==> src/rtl/apb_mst_pkg.sv <==
// Shared types and default constants for the APB master bridge.
// The APB_MST_TIMEOUT_EN build option uses TMO_RDATA as the forced read value.
package apb_mst_pkg;

   typedef enum logic [1:0] {
      IDLE   = 2'd0,
      SETUP  = 2'd1,
      ACCESS = 2'd2,
      DONE   = 2'd3
   } apb_mst_state_e;

   localparam int APB_ADDR_W       = 32;
   localparam int APB_DATA_W       = 32;
   localparam int APB_TIMEOUT_DFLT = 255;

   localparam logic [APB_DATA_W-1:0] TMO_RDATA = '0;

endpackage

==> src/rtl/apb_mst_wdog.sv <==
// ACCESS-phase wait counter; present only in builds with APB_MST_TIMEOUT_EN.
// expired is asserted during the TIMEOUT_CYCLES-th consecutive wait cycle.
module apb_mst_wdog
   import apb_mst_pkg::*;
#(
   parameter int TIMEOUT_CYCLES = APB_TIMEOUT_DFLT
) (
   input  logic clk,
   input  logic rst,
   input  logic clr,
   input  logic en,
   output logic expired
);

   localparam int CW = $clog2(TIMEOUT_CYCLES + 1);

   logic [CW-1:0] cnt;

   always_ff @(posedge clk or posedge rst) begin
      if (rst) begin
         cnt <= '0;
      end else if (clr) begin
         cnt <= '0;
      end else if (en) begin
         cnt <= cnt + CW'(1);
      end
   end

   // The increment that reaches TIMEOUT_CYCLES coincides with the forced completion.
   assign expired = en && (cnt == CW'(TIMEOUT_CYCLES - 1));

endmodule

==> src/rtl/apb_master_bridge.sv <==
// Registered two-phase APB initiator for the simple_rv data-memory port.
// Define APB_MST_TIMEOUT_EN to bound ACCESS wait states by TIMEOUT_CYCLES.
module apb_master_bridge
   import apb_mst_pkg::*;
#(
   parameter int ADDR_WIDTH     = APB_ADDR_W,
   parameter int DATA_WIDTH     = APB_DATA_W,
   parameter int TIMEOUT_CYCLES = APB_TIMEOUT_DFLT
) (
   input  logic                  HCLK,
   input  logic                  HRESET,
   input  logic [ADDR_WIDTH-1:0] dmem_addr,
   input  logic [DATA_WIDTH-1:0] dmem_data_in,
   input  logic                  dmem_wen,
   input  logic                  dmem_ren,
   output logic [DATA_WIDTH-1:0] dmem_data_out,
   output logic                  dmem_stall,
   output logic                  rsp_valid,
   output logic                  rsp_err,
   output logic [ADDR_WIDTH-1:0] PADDR,
   output logic [DATA_WIDTH-1:0] PWDATA,
   output logic                  PWRITE,
   output logic                  PSEL,
   output logic                  PENABLE,
   input  logic [DATA_WIDTH-1:0] PRDATA,
   input  logic                  PREADY,
   input  logic                  PSLVERR,
   output apb_mst_state_e        state_dbg
);

   // Core handshake: the core holds wen/ren and its operands while dmem_stall is
   // high; the transfer is accepted on the edge that ends the DONE cycle (stall low).
   apb_mst_state_e state, state_nxt;
   logic           req;
   logic           expired;

   assign req        = dmem_wen | dmem_ren;
   assign dmem_stall = req & (state != DONE) & ~HRESET;
   assign state_dbg  = state;

   if (TIMEOUT_CYCLES < 1) begin : g_bad_timeout
      $error("apb_master_bridge: TIMEOUT_CYCLES must be at least 1");
   end

`ifdef APB_MST_TIMEOUT_EN
   apb_mst_wdog #(
      .TIMEOUT_CYCLES(TIMEOUT_CYCLES)
   ) u_wdog (
      .clk    (HCLK),
      .rst    (HRESET),
      .clr    (state == SETUP),
      .en     ((state == ACCESS) && !PREADY),
      .expired(expired)
   );
`else
   assign expired = 1'b0;
`endif

   always_comb begin
      state_nxt = state;
      case (state)
         IDLE:    if (req) state_nxt = SETUP;
         SETUP:   state_nxt = ACCESS;
         ACCESS:  if (PREADY || expired) state_nxt = DONE;
         DONE:    state_nxt = IDLE;
         default: state_nxt = IDLE;
      endcase
   end

   // APB strobes are decoded from the next state so they leave flops directly.
   always_ff @(posedge HCLK or posedge HRESET) begin
      if (HRESET) begin
         state         <= IDLE;
         PSEL          <= 1'b0;
         PENABLE       <= 1'b0;
         rsp_valid     <= 1'b0;
         rsp_err       <= 1'b0;
         PADDR         <= '0;
         PWDATA        <= '0;
         PWRITE        <= 1'b0;
         dmem_data_out <= '0;
      end else begin
         state     <= state_nxt;
         PSEL      <= (state_nxt == SETUP) || (state_nxt == ACCESS);
         PENABLE   <= (state_nxt == ACCESS);
         rsp_valid <= (state_nxt == DONE);
         if ((state == IDLE) && req) begin
            PADDR  <= dmem_addr;
            PWDATA <= dmem_data_in;
            PWRITE <= dmem_wen;
         end
         if (state == ACCESS) begin
            if (PREADY) begin
               rsp_err <= PSLVERR;
               if (!PWRITE) dmem_data_out <= PRDATA;
            end else if (expired) begin
               rsp_err       <= 1'b1;
               dmem_data_out <= DATA_WIDTH'(TMO_RDATA);
            end
         end
      end
   end

endmodule
==> config.mk <==
export PLATFORM = ihp-sg13g2
export DESIGN_NAME = apb_master_bridge
export DESIGN_NICKNAME = d
export VERILOG_FILES = /design/src/rtl/apb_mst_pkg.sv /design/src/rtl/apb_mst_wdog.sv /design/src/rtl/apb_master_bridge.sv
export SDC_FILE = /design/constraint.sdc
export NUM_CORES = 1
export LEC_CHECK = 0
export ABC_CLOCK_PERIOD_IN_PS = 7620
export CAP_MARGIN = 20
export CORE_ASPECT_RATIO = 1.4
export CORE_MARGIN = 18
export CORE_UTILIZATION = 40
export CTS_CLUSTER_DIAMETER = 100
export DETAILED_ROUTE_END_ITERATION = 12
export DONT_BUFFER_PORTS = 1
export GPL_ROUTABILITY_DRIVEN = 0
export HOLD_SLACK_MARGIN = 0.1
export SLEW_MARGIN = 20
export SYNTH_ARGS = -nofsm -noshare
export SYNTH_HDL_FRONTEND = slang
export SYNTH_SLANG_ARGS = --single-unit
==> constraint.sdc <==
create_clock -name HCLK -period 7.62 [get_ports HCLK]
set_input_delay 1.524 -clock HCLK [delete_from_list [all_inputs] [get_ports HCLK]]
set_output_delay 1.524 -clock HCLK [all_outputs]
set_load 0.005 [all_outputs]
==> metrics.txt, run 1 <==
# TYPE chip_impl_metric gauge
chip_impl_info{name="run_status",value="finished with violations"} 1
chip_impl_info{name="failed_checks",value="max-fanout violations"} 1
chip_impl_metric{name="critical_path_cell_count",unit=""} 2
chip_impl_metric{name="power_switching",unit="uW"} 389.9
chip_impl_info{name="timing.hold.worst.class",value="reg2reg"} 1
chip_impl_metric{name="detail_route.wirelength.metal2",unit="um"} 7113
chip_impl_metric{name="route.detailed.drc",unit=""} 0
chip_impl_metric{name="reg2reg_setup_slack",unit="ns"} 5.97
chip_impl_metric{name="dieArea",unit="um^2"} 28990
chip_impl_metric{name="design.core.area",unit="um^2"} 17480
chip_impl_metric{name="fmax",unit="MHz"} 313.7
chip_impl_metric{name="fin_worst_skew",unit="ns"} 0.003620
chip_impl_metric{name="finalInstanceArea",unit="um^2"} 8018
chip_impl_metric{name="switching_share_of_power",unit="%"} 19.30
chip_impl_metric{name="max_slew.worst_pin.slew",unit="ns"} 0.6826
chip_impl_metric{name="cts_hold_buf",unit=""} 0
chip_impl_metric{name="grt_start_max_net_pins",unit=""} 17
chip_impl_metric{name="clk_pin_slew",unit="ns"} 0.03
chip_impl_metric{name="seq_power_share",unit="%"} 61.8
chip_impl_metric{name="synth_top_cell_area_share",unit="%"} 70.39
chip_impl_metric{name="power_density_normalized_to_cell_area",unit="nW/um^2"} 252.0
chip_impl_metric{name="netlist_area",unit="um^2"} 7169
chip_impl_info{name="cts_root_buffer",value="sg13g2_buf_8"} 1
chip_impl_metric{name="internal-power",unit="mW"} 1.630
chip_impl_metric{name="ir_worst_vdd",unit="V"} 0.003222
chip_impl_metric{name="routed-via-count",unit=""} 1916
chip_impl_info{name="reg2reg_to",value="PWDATA[8]"} 1
chip_impl_metric{name="yosys_warnings",unit=""} 1
chip_impl_metric{name="wirelength",unit="um"} 13550
chip_impl_metric{name="area_delta_synth_final",unit="%"} 11.85
chip_impl_metric{name="avgViaCountPerCell",unit=""} 6.892
chip_impl_metric{name="post-cts-setup-buffer-count",unit=""} 0
chip_impl_metric{name="die_w",unit="um"} 149.1
chip_impl_metric{name="seq_area",unit="um^2"} 5046
chip_impl_metric{name="buffer_ports.inserted",unit=""} 0
chip_impl_metric{name="comb_power_share",unit="%"} 15.0
chip_impl_info{name="critical_path.reg2reg.startpoint",value="state_dbg[1]"} 1
chip_impl_metric{name="drt_iter0_markers",unit=""} 92
chip_impl_metric{name="cp_max_fo",unit=""} 5
chip_impl_metric{name="htree_levels",unit=""} 4
chip_impl_metric{name="fanout_violations",unit=""} 1
chip_impl_metric{name="cts-resized-gates",unit=""} 0
chip_impl_metric{name="synth_cells",unit=""} 232
chip_impl_metric{name="clk_latency",unit="ns"} 0.29
chip_impl_info{name="crit_path_end_kind",value="output pin"} 1
chip_impl_metric{name="metal3_layer_wire_length_in_the_routed_design",unit="um"} 6407
chip_impl_info{name="netlist_top_cells_area",value="sg13g2_dfrbpq_1 (70%), sg13g2_mux2_1 (24%), sg13g2_buf_4 (1.2%)"} 1
chip_impl_metric{name="worstPathArrival",unit="ns"} 1.66
chip_impl_info{name="crit_path_end",value="dmem_stall"} 1
chip_impl_metric{name="cts_made_buffers",unit=""} 17
chip_impl_metric{name="synth.yosys.seq_area_share",unit="%"} 70.39
chip_impl_metric{name="initial_cell_density_of_the_core",unit="%"} 41.01
chip_impl_metric{name="drt_pass1_iterations",unit=""} 4
chip_impl_metric{name="drt-wirelength-per-cell",unit="um"} 48.74
chip_impl_metric{name="num_tap_cells",unit=""} 0
chip_impl_metric{name="fillCellCount",unit=""} 937
chip_impl_metric{name="floorplan.rows",unit=""} 41
chip_impl_metric{name="placed_area",unit="um^2"} 7220
chip_impl_info{name="unrepaired_setup_endpoints_after_global_routing",value="no"} 1
chip_impl_metric{name="dp_hpwl",unit="um"} 11160
chip_impl_metric{name="timing.final.setup_violations",unit=""} 0
chip_impl_metric{name="final_max_slew_viol_count",unit=""} 0
chip_impl_metric{name="initial_antenna_violation_count",unit=""} 0
chip_impl_metric{name="post-route-period-util",unit="%"} 41.84
chip_impl_metric{name="route.antenna.remaining_nets",unit=""} 0
chip_impl_metric{name="synth.avg_cell_area",unit="um^2"} 30.90
chip_impl_metric{name="design.final.nets",unit=""} 373
chip_impl_metric{name="drive_gt1_share",unit="%"} 7.554
chip_impl_metric{name="cell_depth_of_the_worst_flop_to_flop_path",unit=""} 6
chip_impl_metric{name="worst_slew_margin_rel",unit="%"} 72.78
chip_impl_metric{name="ctsLongestPathBuffers",unit=""} 2
chip_impl_metric{name="diodes",unit=""} 0
chip_impl_metric{name="synth.lib_cells_used.distinct",unit=""} 18
chip_impl_info{name="yosysTopAreaCell",value="sg13g2_dfrbpq_1"} 1
chip_impl_metric{name="die-height",unit="um"} 194.4
chip_impl_metric{name="grt_pass1_wl",unit="um"} 19350
chip_impl_metric{name="share_of_total_power_in_the_clock_network",unit="%"} 23.3
chip_impl_metric{name="grt_overflow_total",unit=""} 0
chip_impl_metric{name="yosys_register_bits",unit=""} 103
chip_impl_metric{name="syn-num-nets",unit=""} 334
chip_impl_metric{name="drv_cap",unit=""} 0
chip_impl_info{name="critical-path-top-delay-family",value="compound AO/OA/AOI/OAI gates"} 1
chip_impl_info{name="startpoint_type",value="input pin"} 1
chip_impl_metric{name="timing.final.crit_period",unit="ns"} 3.188
chip_impl_info{name="path_class",value="in2out"} 1
chip_impl_metric{name="metal4RoutedLength",unit="um"} 30
chip_impl_info{name="crit_path_cell_trace",value="o21ai_1, nor2_1"} 1
chip_impl_metric{name="leakage",unit="nW"} 656.6
chip_impl_metric{name="timing.critical_path.required",unit="ns"} 6.10
chip_impl_metric{name="cpPeakStageDelay",unit="ns"} 0.08
chip_impl_metric{name="finalHoldViolations",unit=""} 0
chip_impl_info{name="tritoncts_clock_tree",value="built"} 1
chip_impl_metric{name="grt_pass1_vias",unit=""} 2168
chip_impl_info{name="worst_path_max_delay_cell",value="sg13g2_o21ai_1"} 1
chip_impl_metric{name="top_level_port_count",unit=""} 206
chip_impl_metric{name="grt.total_usage",unit="%"} 6.296
chip_impl_metric{name="clock_sink_count",unit=""} 103
chip_impl_metric{name="cp.buffers_inverters",unit=""} 0
chip_impl_metric{name="timing.setup.tns",unit="ns"} 0
chip_impl_metric{name="setup_slack_of_the_critical_path_after_layout",unit="ns"} 4.432
chip_impl_info{name="crit_path_start",value="dmem_wen"} 1
chip_impl_metric{name="detailedPlace.worstSlack",unit="ns"} 4.426
chip_impl_metric{name="multi_input_area",unit="um^2"} 1940
## stage by stage
stage | power [mW] | std cells | hold WS, ns | utilization, %
final | 2.020 | 278 | 0.3292 | 45.86
after global routing | 2.105 | 278 | 0.3452 | 45.86
after CTS | 2.047 | 278 | 0.3376 | 45.86
after global placement | 1.564 | 252 | 0.3316 | 41.30
after floorplan | 1.474 | 232 | 0.3067 | -
after detailed placement | 1.571 | 252 | 0.3295 | 41.30
## cells by family (layout without fill, tap and decap cells)
logic type	after synthesis	count (layout)	share of synthesized area, %
compound gates	6	6	0.8099
mux	97	97	24.63
buf+inv	13	59	2.556
simple gates	13	13	1.620
flops	103	103	70.39
## per-layer routing
metal	global-route usage, %	up-vias	part of all wire [%]
Metal1	-	985	-
Metal2	15.10	925	52
Metal3	10.47	6	47
Metal4	0	0	0.22
Metal5	0	-	0
## layout make-up
type	count	share of cell area, %
sequential	103	62.93
clock buffer	17	9.346
multi-input combinational	116	24.19
inverter	3	0.2037
timing repair buffer	30	2.716
clock inverter	9	0.6110
## how the worst min path moves through the flow
stage                           start           endpoint  slack (ns)  cells after the start
global placement    dmem_data_out[25]  dmem_data_out[25]        0.33                      1
global route                PWDATA[3]          PWDATA[3]        0.35                      1
detailed placement   dmem_data_out[7]   dmem_data_out[7]        0.33                      1
floorplan            dmem_data_out[0]   dmem_data_out[0]        0.31                      1
finish               dmem_data_out[7]   dmem_data_out[7]        0.33                      1
CTS                  dmem_data_out[7]   dmem_data_out[7]        0.34                      1
## cell usage in the layout, fill, tap and decap left out
cell and instances:
sg13g2_nor3_1 3, sg13g2_buf_16 16, sg13g2_dfrbpq_1 103, sg13g2_nand2b_1 2, sg13g2_nor2b_1 1, sg13g2_a21oi_1 1
sg13g2_nor2_1 2, sg13g2_o21ai_1 4, sg13g2_buf_1 30, sg13g2_a21o_1 1, sg13g2_inv_1 12, sg13g2_nand3b_1 1
sg13g2_buf_8 1, sg13g2_or2_1 1, sg13g2_mux2_2 3, sg13g2_nand2_1 2, sg13g2_nor2_2 1, sg13g2_mux2_1 94
## worst register-to-register path: stages (launching register included)
cell and delay, ns:
sg13g2_dfrbpq_1 0.18, sg13g2_buf_1 0.17, sg13g2_nor2_1 0.10, sg13g2_o21ai_1 0.28, sg13g2_buf_1 0.32, sg13g2_buf_1 0.25, sg13g2_mux2_1 0.21
## registers in the layout, summed over array words and instances, names as in the netlist
signal and cells:
PADDR 32, PENABLE 1, PSEL 1, PWDATA 32, PWRITE 1, dmem_data_out 32, rsp_err 1, rsp_valid 1
state_dbg 2
## cell usage after synthesis
cell and count:
sg13g2_mux2_1 94, sg13g2_buf_8 3, sg13g2_buf_2 1, sg13g2_or2_1 1, sg13g2_a21o_1 1, sg13g2_nor2_1 2, sg13g2_nor2_2 1, sg13g2_nand2b_1 2
sg13g2_a21oi_1 1, sg13g2_nor3_1 3, sg13g2_nand3b_1 1, sg13g2_nand2_1 2, sg13g2_inv_1 3, sg13g2_o21ai_1 4, sg13g2_nor2b_1 1, sg13g2_buf_4 6
sg13g2_mux2_2 3, sg13g2_dfrbpq_1 103
## power groups by stage
stage	sequential, mW	combinational, mW	clock, mW
after detailed placement	1.26	0.308	0
after global placement	1.26	0.299	0
final	1.25	0.303	0.470
after floorplan	1.19	0.279	0
after global routing	1.28	0.329	0.498
after CTS	1.26	0.307	0.479
Note: power is estimated with default switching activity, not from simulation.
==> inputs of run 2 (changes only) <==
--- a/config.mk
+++ b/config.mk
@@ -5,7 +5,7 @@
 export SDC_FILE = /design/constraint.sdc
 export NUM_CORES = 1
 export LEC_CHECK = 0
-export ABC_CLOCK_PERIOD_IN_PS = 7620
+export ABC_CLOCK_PERIOD_IN_PS = 3300
 export CAP_MARGIN = 20
 export CORE_ASPECT_RATIO = 1.4
 export CORE_MARGIN = 18
==> constraint.sdc (replaced) <==
create_clock -name HCLK -period 3.3 [get_ports HCLK]
set_input_delay 0.66 -clock HCLK [delete_from_list [all_inputs] [get_ports HCLK]]
set_output_delay 0.66 -clock HCLK [all_outputs]
set_load 0.005 [all_outputs]
==> run 2 against run 1 <==
Final area increased by 0.11%; combinational power rose by 130%; clock-buffer cell count stayed put; the run still ends with max-fanout violations unresolved; critical endpoint is now PADDR[22]; clock power increased by 130%; critical path type is now in2reg; sequential power is 130% higher; register-to-register slack lost 4.2 ns; routed wire length decreased by 2.1%; via count shrank 1.5%; clock skew grew 0.0012 ns; highest routed layer unchanged; largest power group unchanged.
==> metrics.txt, run 2 (same netlist as run 1, synthesis figures left out) <==
# TYPE chip_impl_metric gauge
chip_impl_metric{name="timing.critical_path.required",unit="ns"} 3.47
chip_impl_info{name="unrepaired_setup_endpoints_after_global_routing",value="no"} 1
chip_impl_metric{name="routed-via-count",unit=""} 1888
chip_impl_metric{name="placed_area",unit="um^2"} 7229
chip_impl_info{name="critical-path-top-delay-family",value="buffers and inverters"} 1
chip_impl_metric{name="drt_pass1_iterations",unit=""} 3
chip_impl_info{name="crit_path_cell_trace",value="o21ai_1, buf_1, buf_2, buf_1, mux2_1"} 1
chip_impl_metric{name="fmax",unit="MHz"} 649.0
chip_impl_metric{name="ctsLongestPathBuffers",unit=""} 2
chip_impl_metric{name="design.final.nets",unit=""} 374
chip_impl_metric{name="die_w",unit="um"} 149.1
chip_impl_metric{name="cts_hold_buf",unit=""} 0
chip_impl_metric{name="fanout_violations",unit=""} 1
chip_impl_info{name="failed_checks",value="max-fanout violations"} 1
chip_impl_info{name="reg2reg_to",value="PADDR[22]"} 1
chip_impl_metric{name="finalInstanceArea",unit="um^2"} 8027
chip_impl_info{name="startpoint_type",value="input pin"} 1
chip_impl_metric{name="cp.buffers_inverters",unit=""} 3
chip_impl_metric{name="grt_pass1_vias",unit=""} 2107
chip_impl_metric{name="ir_worst_vdd",unit="V"} 0.003545
chip_impl_metric{name="dieArea",unit="um^2"} 28990
chip_impl_metric{name="metal4RoutedLength",unit="um"} 5
chip_impl_metric{name="reg2reg_setup_slack",unit="ns"} 1.77
chip_impl_metric{name="top_level_port_count",unit=""} 206
chip_impl_metric{name="post-route-period-util",unit="%"} 46.69
chip_impl_metric{name="route.antenna.remaining_nets",unit=""} 0
chip_impl_metric{name="drive_gt1_share",unit="%"} 7.885
chip_impl_metric{name="diodes",unit=""} 0
chip_impl_metric{name="design.core.area",unit="um^2"} 17480
chip_impl_info{name="biggest_regs",value="PADDR: 32 flops, PWDATA: 32 flops, dmem_data_out: 32 flops"} 1
chip_impl_metric{name="timing.final.crit_period",unit="ns"} 1.541
chip_impl_metric{name="drv_cap",unit=""} 0
chip_impl_metric{name="fillCellCount",unit=""} 941
chip_impl_metric{name="cpPeakStageDelay",unit="ns"} 0.23
chip_impl_info{name="run_status",value="finished with violations"} 1
chip_impl_metric{name="clk_pin_slew",unit="ns"} 0.03
chip_impl_metric{name="die-height",unit="um"} 194.4
chip_impl_info{name="cts_root_buffer",value="sg13g2_buf_8"} 1
chip_impl_info{name="timing.hold.worst.class",value="reg2reg"} 1
chip_impl_metric{name="critical_path_cell_count",unit=""} 5
chip_impl_metric{name="cell_depth_of_the_worst_flop_to_flop_path",unit=""} 7
chip_impl_info{name="tritoncts_clock_tree",value="built"} 1
chip_impl_metric{name="fin_worst_skew",unit="ns"} 0.004856
chip_impl_metric{name="timing.setup.tns",unit="ns"} 0
chip_impl_metric{name="power_density_normalized_to_cell_area",unit="nW/um^2"} 579.7
chip_impl_metric{name="initial_cell_density_of_the_core",unit="%"} 41.01
chip_impl_metric{name="max_slew.worst_pin.slew",unit="ns"} 0.2656
chip_impl_metric{name="detail_route.wirelength.metal2",unit="um"} 7037
chip_impl_metric{name="grt.total_usage",unit="%"} 6.128
chip_impl_metric{name="timing.final.setup_violations",unit=""} 0
chip_impl_metric{name="leakage",unit="nW"} 655.6
chip_impl_metric{name="metal3_layer_wire_length_in_the_routed_design",unit="um"} 6221
chip_impl_info{name="crit_path_end",value="PADDR[22]"} 1
chip_impl_metric{name="post-cts-setup-buffer-count",unit=""} 0
chip_impl_metric{name="grt_pass1_wl",unit="um"} 18670
chip_impl_metric{name="route.detailed.drc",unit=""} 0
chip_impl_metric{name="cp_max_fo",unit=""} 8
chip_impl_metric{name="cts-resized-gates",unit=""} 0
chip_impl_metric{name="grt_start_max_net_pins",unit=""} 17
chip_impl_metric{name="floorplan.rows",unit=""} 41
chip_impl_metric{name="final_max_slew_viol_count",unit=""} 0
chip_impl_metric{name="clk_latency",unit="ns"} 0.29
chip_impl_metric{name="num_tap_cells",unit=""} 0
chip_impl_metric{name="grt_overflow_total",unit=""} 0
chip_impl_info{name="worst_path_max_delay_cell",value="sg13g2_buf_1"} 1
chip_impl_metric{name="wirelength",unit="um"} 13260
chip_impl_info{name="critical_path.reg2reg.startpoint",value="state_dbg[1]"} 1
chip_impl_metric{name="clock_sink_count",unit=""} 103
chip_impl_metric{name="dp_hpwl",unit="um"} 11070
chip_impl_metric{name="drt-wirelength-per-cell",unit="um"} 47.54
chip_impl_metric{name="area_delta_synth_final",unit="%"} 11.97
chip_impl_metric{name="worstPathArrival",unit="ns"} 1.71
chip_impl_info{name="layout.cells.most_common_list",value="sg13g2_dfrbpq_1 (103), sg13g2_mux2_1 (94), sg13g2_buf_1 (30)"} 1
chip_impl_metric{name="finalHoldViolations",unit=""} 0
chip_impl_metric{name="buffer_ports.inserted",unit=""} 0
chip_impl_metric{name="avgViaCountPerCell",unit=""} 6.767
chip_impl_info{name="final_common_cell",value="sg13g2_dfrbpq_1"} 1
chip_impl_info{name="crit_path_end_kind",value="flop"} 1
chip_impl_metric{name="initial_antenna_violation_count",unit=""} 0
chip_impl_metric{name="drt_iter0_markers",unit=""} 51
chip_impl_metric{name="fin_worst_hold_slack",unit="ns"} 0.3303
chip_impl_info{name="crit_path_frequent_cell",value="sg13g2_buf_1"} 1
chip_impl_info{name="top_layer_used",value="Metal4"} 1
chip_impl_metric{name="htree_levels",unit=""} 4
chip_impl_info{name="crit_path_start",value="dmem_wen"} 1
chip_impl_info{name="path_class",value="in2reg"} 1
chip_impl_metric{name="cts_made_buffers",unit=""} 17
chip_impl_metric{name="worst_slew_margin_rel",unit="%"} 89.41
-- run 2: cell types whose count changed in the layout (fill, tap and decap cells not counted), sizes merged --
cell and delta:
buf +1
-- run 2: worst min path at each step --
| stage | startpoint | endpoint | slack [ns] | depth (start not counted) |
|---|---|---|---|---|
| 3_5_place_dp | dmem_data_out[12] | dmem_data_out[12] | 0.33 | 1 |
| 4_1_cts | PADDR[30] | PADDR[30] | 0.34 | 1 |
| 6_report | PWDATA[17] | PWDATA[17] | 0.33 | 1 |
| 5_1_grt | PWDATA[3] | PWDATA[3] | 0.34 | 1 |
| 2_1_floorplan | dmem_data_out[0] | dmem_data_out[0] | 0.31 | 1 |
| 3_3_place_gp | dmem_data_out[22] | dmem_data_out[22] | 0.33 | 1 |
-- run 2: per-stage QoR --
| stage | power (mW) | cells | setup WS (ns) | utilization [%] |
|---|---|---|---|---|
| 3_3_place_gp | 3.603 | 253 | 1.452 | 41.35 |
| 3_5_place_dp | 3.618 | 253 | 1.408 | 41.35 |
| 2_1_floorplan | 3.403 | 232 | 0.6604 | - |
| 4_1_cts | 4.714 | 279 | 1.711 | 45.92 |
| 5_1_grt | 4.846 | 279 | 1.587 | 45.92 |
| 6_report | 4.653 | 279 | 1.759 | 45.92 |
-- run 2: area by class of cell --
class	count	area (um^2)	area share, %
clock buffers	17	749.3	9.335
clock inverters	9	48.99	0.6103
inverters	3	16.33	0.2034
multi-input cells	116	1940	24.16
flip-flops and latches	103	5046	62.86
repair buffers	31	226.8	2.825
-- run 2: worst reg2reg max path: stages, from the launching register on --
cell and delay [ns]:
sg13g2_dfrbpq_1 0.21, sg13g2_buf_1 0.15, sg13g2_nor2_1 0.09, sg13g2_o21ai_1 0.14, sg13g2_buf_1 0.22, sg13g2_buf_2 0.18
sg13g2_buf_1 0.23, sg13g2_mux2_1 0.21
-- run 2: report_power, final --
part / switching (mW) / internal, mW
Clock: 0.347 / 0.733
Combinational: 0.215 / 0.477
Sequential: 0.327 / 2.55
-- run 2: routing by layer --
| metal | vias to the layer above | track usage, % |
|---|---|---|
| Metal5 | - | 0 |
| Metal3 | 2 | 10.31 |
| Metal2 | 891 | 14.55 |
| Metal4 | 0 | 0 |
| Metal1 | 995 | - |
==> inputs of run 3 (changes only) <==
--- a/config.mk
+++ b/config.mk
@@ -5,7 +5,7 @@
 export SDC_FILE = /design/constraint.sdc
 export NUM_CORES = 1
 export LEC_CHECK = 0
-export ABC_CLOCK_PERIOD_IN_PS = 3300
+export ABC_CLOCK_PERIOD_IN_PS = 1500
 export CAP_MARGIN = 20
 export CORE_ASPECT_RATIO = 1.4
 export CORE_MARGIN = 18
==> constraint.sdc (replaced) <==
create_clock -name HCLK -period 1.5 [get_ports HCLK]
set_input_delay 0.3 -clock HCLK [delete_from_list [all_inputs] [get_ports HCLK]]
set_output_delay 0.3 -clock HCLK [all_outputs]
set_load 0.005 [all_outputs]
==> run 3 against run 2 <==
Sequential power increased by 120%; critical path type is now reg2reg; final area increased by 2.2%; the run still ends with max-fanout violations unresolved; clock power increased by 120%; worst setup slack got worse by 1.5 ns; clock skew decreased by 0.0016 ns; first-iteration DRC count increased by 90%; flip-flop and latch count unchanged; critical endpoint is now PADDR[31]; highest routed layer unchanged.
==> metrics.txt, run 3 (same netlist as run 1, synthesis figures left out) <==
# TYPE chip_impl_metric gauge
chip_impl_info{name="run_status",value="finished with violations"} 1
chip_impl_info{name="failed_checks",value="max-fanout violations"} 1
chip_impl_metric{name="max_slew.worst_pin.slew",unit="ns"} 0.2372
chip_impl_metric{name="leakage",unit="nW"} 651.5
chip_impl_metric{name="cpPeakStageDelay",unit="ns"} 0.26
chip_impl_metric{name="grt_overflow_total",unit=""} 0
chip_impl_metric{name="timing.setup.tns",unit="ns"} 0
chip_impl_metric{name="final_max_slew_viol_count",unit=""} 0
chip_impl_info{name="unrepaired_setup_endpoints_after_global_routing",value="no"} 1
chip_impl_metric{name="drt_pass1_iterations",unit=""} 4
chip_impl_metric{name="finalHoldViolations",unit=""} 0
chip_impl_metric{name="fanout_violations",unit=""} 1
chip_impl_metric{name="worst_slew_margin_rel",unit="%"} 90.54
chip_impl_metric{name="htree_levels",unit=""} 4
chip_impl_metric{name="setup_slack_of_the_critical_path_after_layout",unit="ns"} 0.2558
chip_impl_metric{name="area_delta_synth_final",unit="%"} 14.43
chip_impl_info{name="tritoncts_clock_tree",value="built"} 1
chip_impl_metric{name="post-cts-setup-buffer-count",unit=""} 0
chip_impl_metric{name="clk_pin_slew",unit="ns"} 0.03
chip_impl_metric{name="grt_start_max_net_pins",unit=""} 17
chip_impl_info{name="timing.hold.worst.class",value="in2reg"} 1
chip_impl_metric{name="power_density_normalized_to_cell_area",unit="nW/um^2"} 1259
chip_impl_metric{name="dieArea",unit="um^2"} 28990
chip_impl_metric{name="grt_pass1_vias",unit=""} 2191
chip_impl_metric{name="drv_cap",unit=""} 0
chip_impl_metric{name="dp_hpwl",unit="um"} 11310
chip_impl_metric{name="avgViaCountPerCell",unit=""} 6.725
chip_impl_metric{name="cts-resized-gates",unit=""} 0
chip_impl_metric{name="floorplan.rows",unit=""} 41
chip_impl_metric{name="fin_worst_skew",unit="ns"} 0.003227
chip_impl_metric{name="routed-via-count",unit=""} 1930
chip_impl_metric{name="post-route-period-util",unit="%"} 82.95
chip_impl_metric{name="detailedPlace.worstSlack",unit="ns"} 0.2376
chip_impl_metric{name="placed_area",unit="um^2"} 7388
chip_impl_metric{name="metal4RoutedLength",unit="um"} 77
chip_impl_metric{name="wirelength",unit="um"} 13520
chip_impl_metric{name="die-height",unit="um"} 194.4
chip_impl_metric{name="num_tap_cells",unit=""} 0
chip_impl_metric{name="drt-wirelength-per-cell",unit="um"} 47.10
chip_impl_metric{name="detail_route.wirelength.metal2",unit="um"} 7014
chip_impl_metric{name="timing.final.crit_period",unit="ns"} 1.244
chip_impl_metric{name="top_level_port_count",unit=""} 206
chip_impl_metric{name="die_w",unit="um"} 149.1
chip_impl_metric{name="cts_made_buffers",unit=""} 17
chip_impl_metric{name="drive_gt1_share",unit="%"} 12.20
chip_impl_metric{name="timing.critical_path.required",unit="ns"} 1.67
chip_impl_metric{name="fmax",unit="MHz"} 803.7
chip_impl_metric{name="buffer_ports.inserted",unit=""} 0
chip_impl_metric{name="worstPathArrival",unit="ns"} 1.42
chip_impl_metric{name="drt_iter0_markers",unit=""} 97
chip_impl_metric{name="clock_sink_count",unit=""} 103
chip_impl_metric{name="cp_max_fo",unit=""} 8
chip_impl_metric{name="design.core.area",unit="um^2"} 17480
chip_impl_metric{name="grt.total_usage",unit="%"} 6.279
chip_impl_metric{name="diodes",unit=""} 0
chip_impl_info{name="startpoint_type",value="flop"} 1
chip_impl_info{name="biggest_regs",value="PADDR: 32 flops, PWDATA: 32 flops, dmem_data_out: 32 flops"} 1
chip_impl_metric{name="initial_cell_density_of_the_core",unit="%"} 41.01
chip_impl_metric{name="route.antenna.remaining_nets",unit=""} 0
chip_impl_info{name="cts_root_buffer",value="sg13g2_buf_8"} 1
chip_impl_metric{name="grt_pass1_wl",unit="um"} 19200
chip_impl_metric{name="ir_worst_vdd",unit="V"} 0.008303
chip_impl_metric{name="p_total",unit="mW"} 10.33
chip_impl_metric{name="design.final.nets",unit=""} 382
chip_impl_metric{name="timing.final.setup_violations",unit=""} 0
chip_impl_metric{name="clk_latency",unit="ns"} 0.29
chip_impl_metric{name="metal3_layer_wire_length_in_the_routed_design",unit="um"} 6425
chip_impl_info{name="worst_path_max_delay_cell",value="sg13g2_dfrbpq_1"} 1
chip_impl_metric{name="route.detailed.drc",unit=""} 0
chip_impl_info{name="crit_path_cell_trace",value="nor2_1, o21ai_1, buf_8, buf_2, buf_1, mux2_1"} 1
chip_impl_info{name="path_class",value="reg2reg"} 1
chip_impl_info{name="layout.cells.most_common_list",value="sg13g2_dfrbpq_1 (103), sg13g2_mux2_1 (94), sg13g2_buf_1 (25)"} 1
chip_impl_info{name="crit_path_end_kind",value="flop"} 1
chip_impl_info{name="final_common_cell",value="sg13g2_dfrbpq_1"} 1
chip_impl_metric{name="initial_antenna_violation_count",unit=""} 0
chip_impl_metric{name="ctsLongestPathBuffers",unit=""} 2
chip_impl_metric{name="finalInstanceArea",unit="um^2"} 8203
==> run 3: changes by cell type in the layout (fill, tap and decap cells not counted) <==
cell                  previous run  this run
sg13g2_inv_2                     0         1
sg13g2_buf_8                     1         4
sg13g2_buf_2                     1         8
sg13g2_buf_1                    30        25
sg13g2_buf_16                   16        17
sg13g2_dlygate4sd3_1             0         1
sg13g2_buf_4                     0         1
sg13g2_inv_1                    12        11
==> run 3: critical path, delay by kind of cell (launching register included) <==
| family | cells | cell delay [ns] |
|---|---|---|
| buffers and inverters | 3 | 0.48 |
| AOI/OAI and AO/OA | 1 | 0.10 |
| muxes | 1 | 0.20 |
| and+or+nand+nor | 1 | 0.09 |
| DFF | 1 | 0.26 |
==> run 3: timing repair <==
action / in CTS / in global routing
endpoints found under the hold margin: 2 / 0
hold buffers: 1 / 0
setup endpoints to repair: 0 / 0
==> run 3: per-stage QoR <==
step                cells  utilization [%]  hold WS [ns]
finish                287            46.92        0.1361
global route          287            46.92        0.1013
CTS                   287            46.92        0.1027
detailed placement    260            42.26        0.3304
global placement      260            42.26        0.3294
floorplan             232                -        0.3067
==> run 3: worst paths after layout <==
path	start	end	slack, ns	depth (start not counted)
setup / recovery	state_dbg[0]	PADDR[31]	0.26	6
hold / removal	dmem_addr[4]	PADDR[4]	0.14	1
setup reg to reg	state_dbg[0]	PADDR[31]	0.26	6
hold reg to reg	PADDR[1]	PADDR[1]	0.33	1
max in group asynchronous	HRESET	PADDR[9]	0.83	3
min in group asynchronous	HRESET	PADDR[4]	0.24	1
==> run 3: cell type report <==
type                    count  area (um^2)
fillers                   920         9279
flip-flops and latches    103         5046
multi-input cells         116         1940
clock buffers              17        749.3
repair buffers             39        401.0
clock inverters             9        48.99
inverters                   3        18.14
==> run 3: layer usage <==
metal	global-route usage, %	vias to the layer above	part of all wire, %
Metal5	0	-	0
Metal4	0	0	0.57
Metal3	10.34	7	48
Metal2	15.20	914	52
Metal1	-	1009	-
==> run 3: where the power goes <==
group          internal [mW]  switching, mW
combinational           1.11          0.499
sequential              5.62          0.712
clock                   1.61          0.769
total                   8.34           1.98
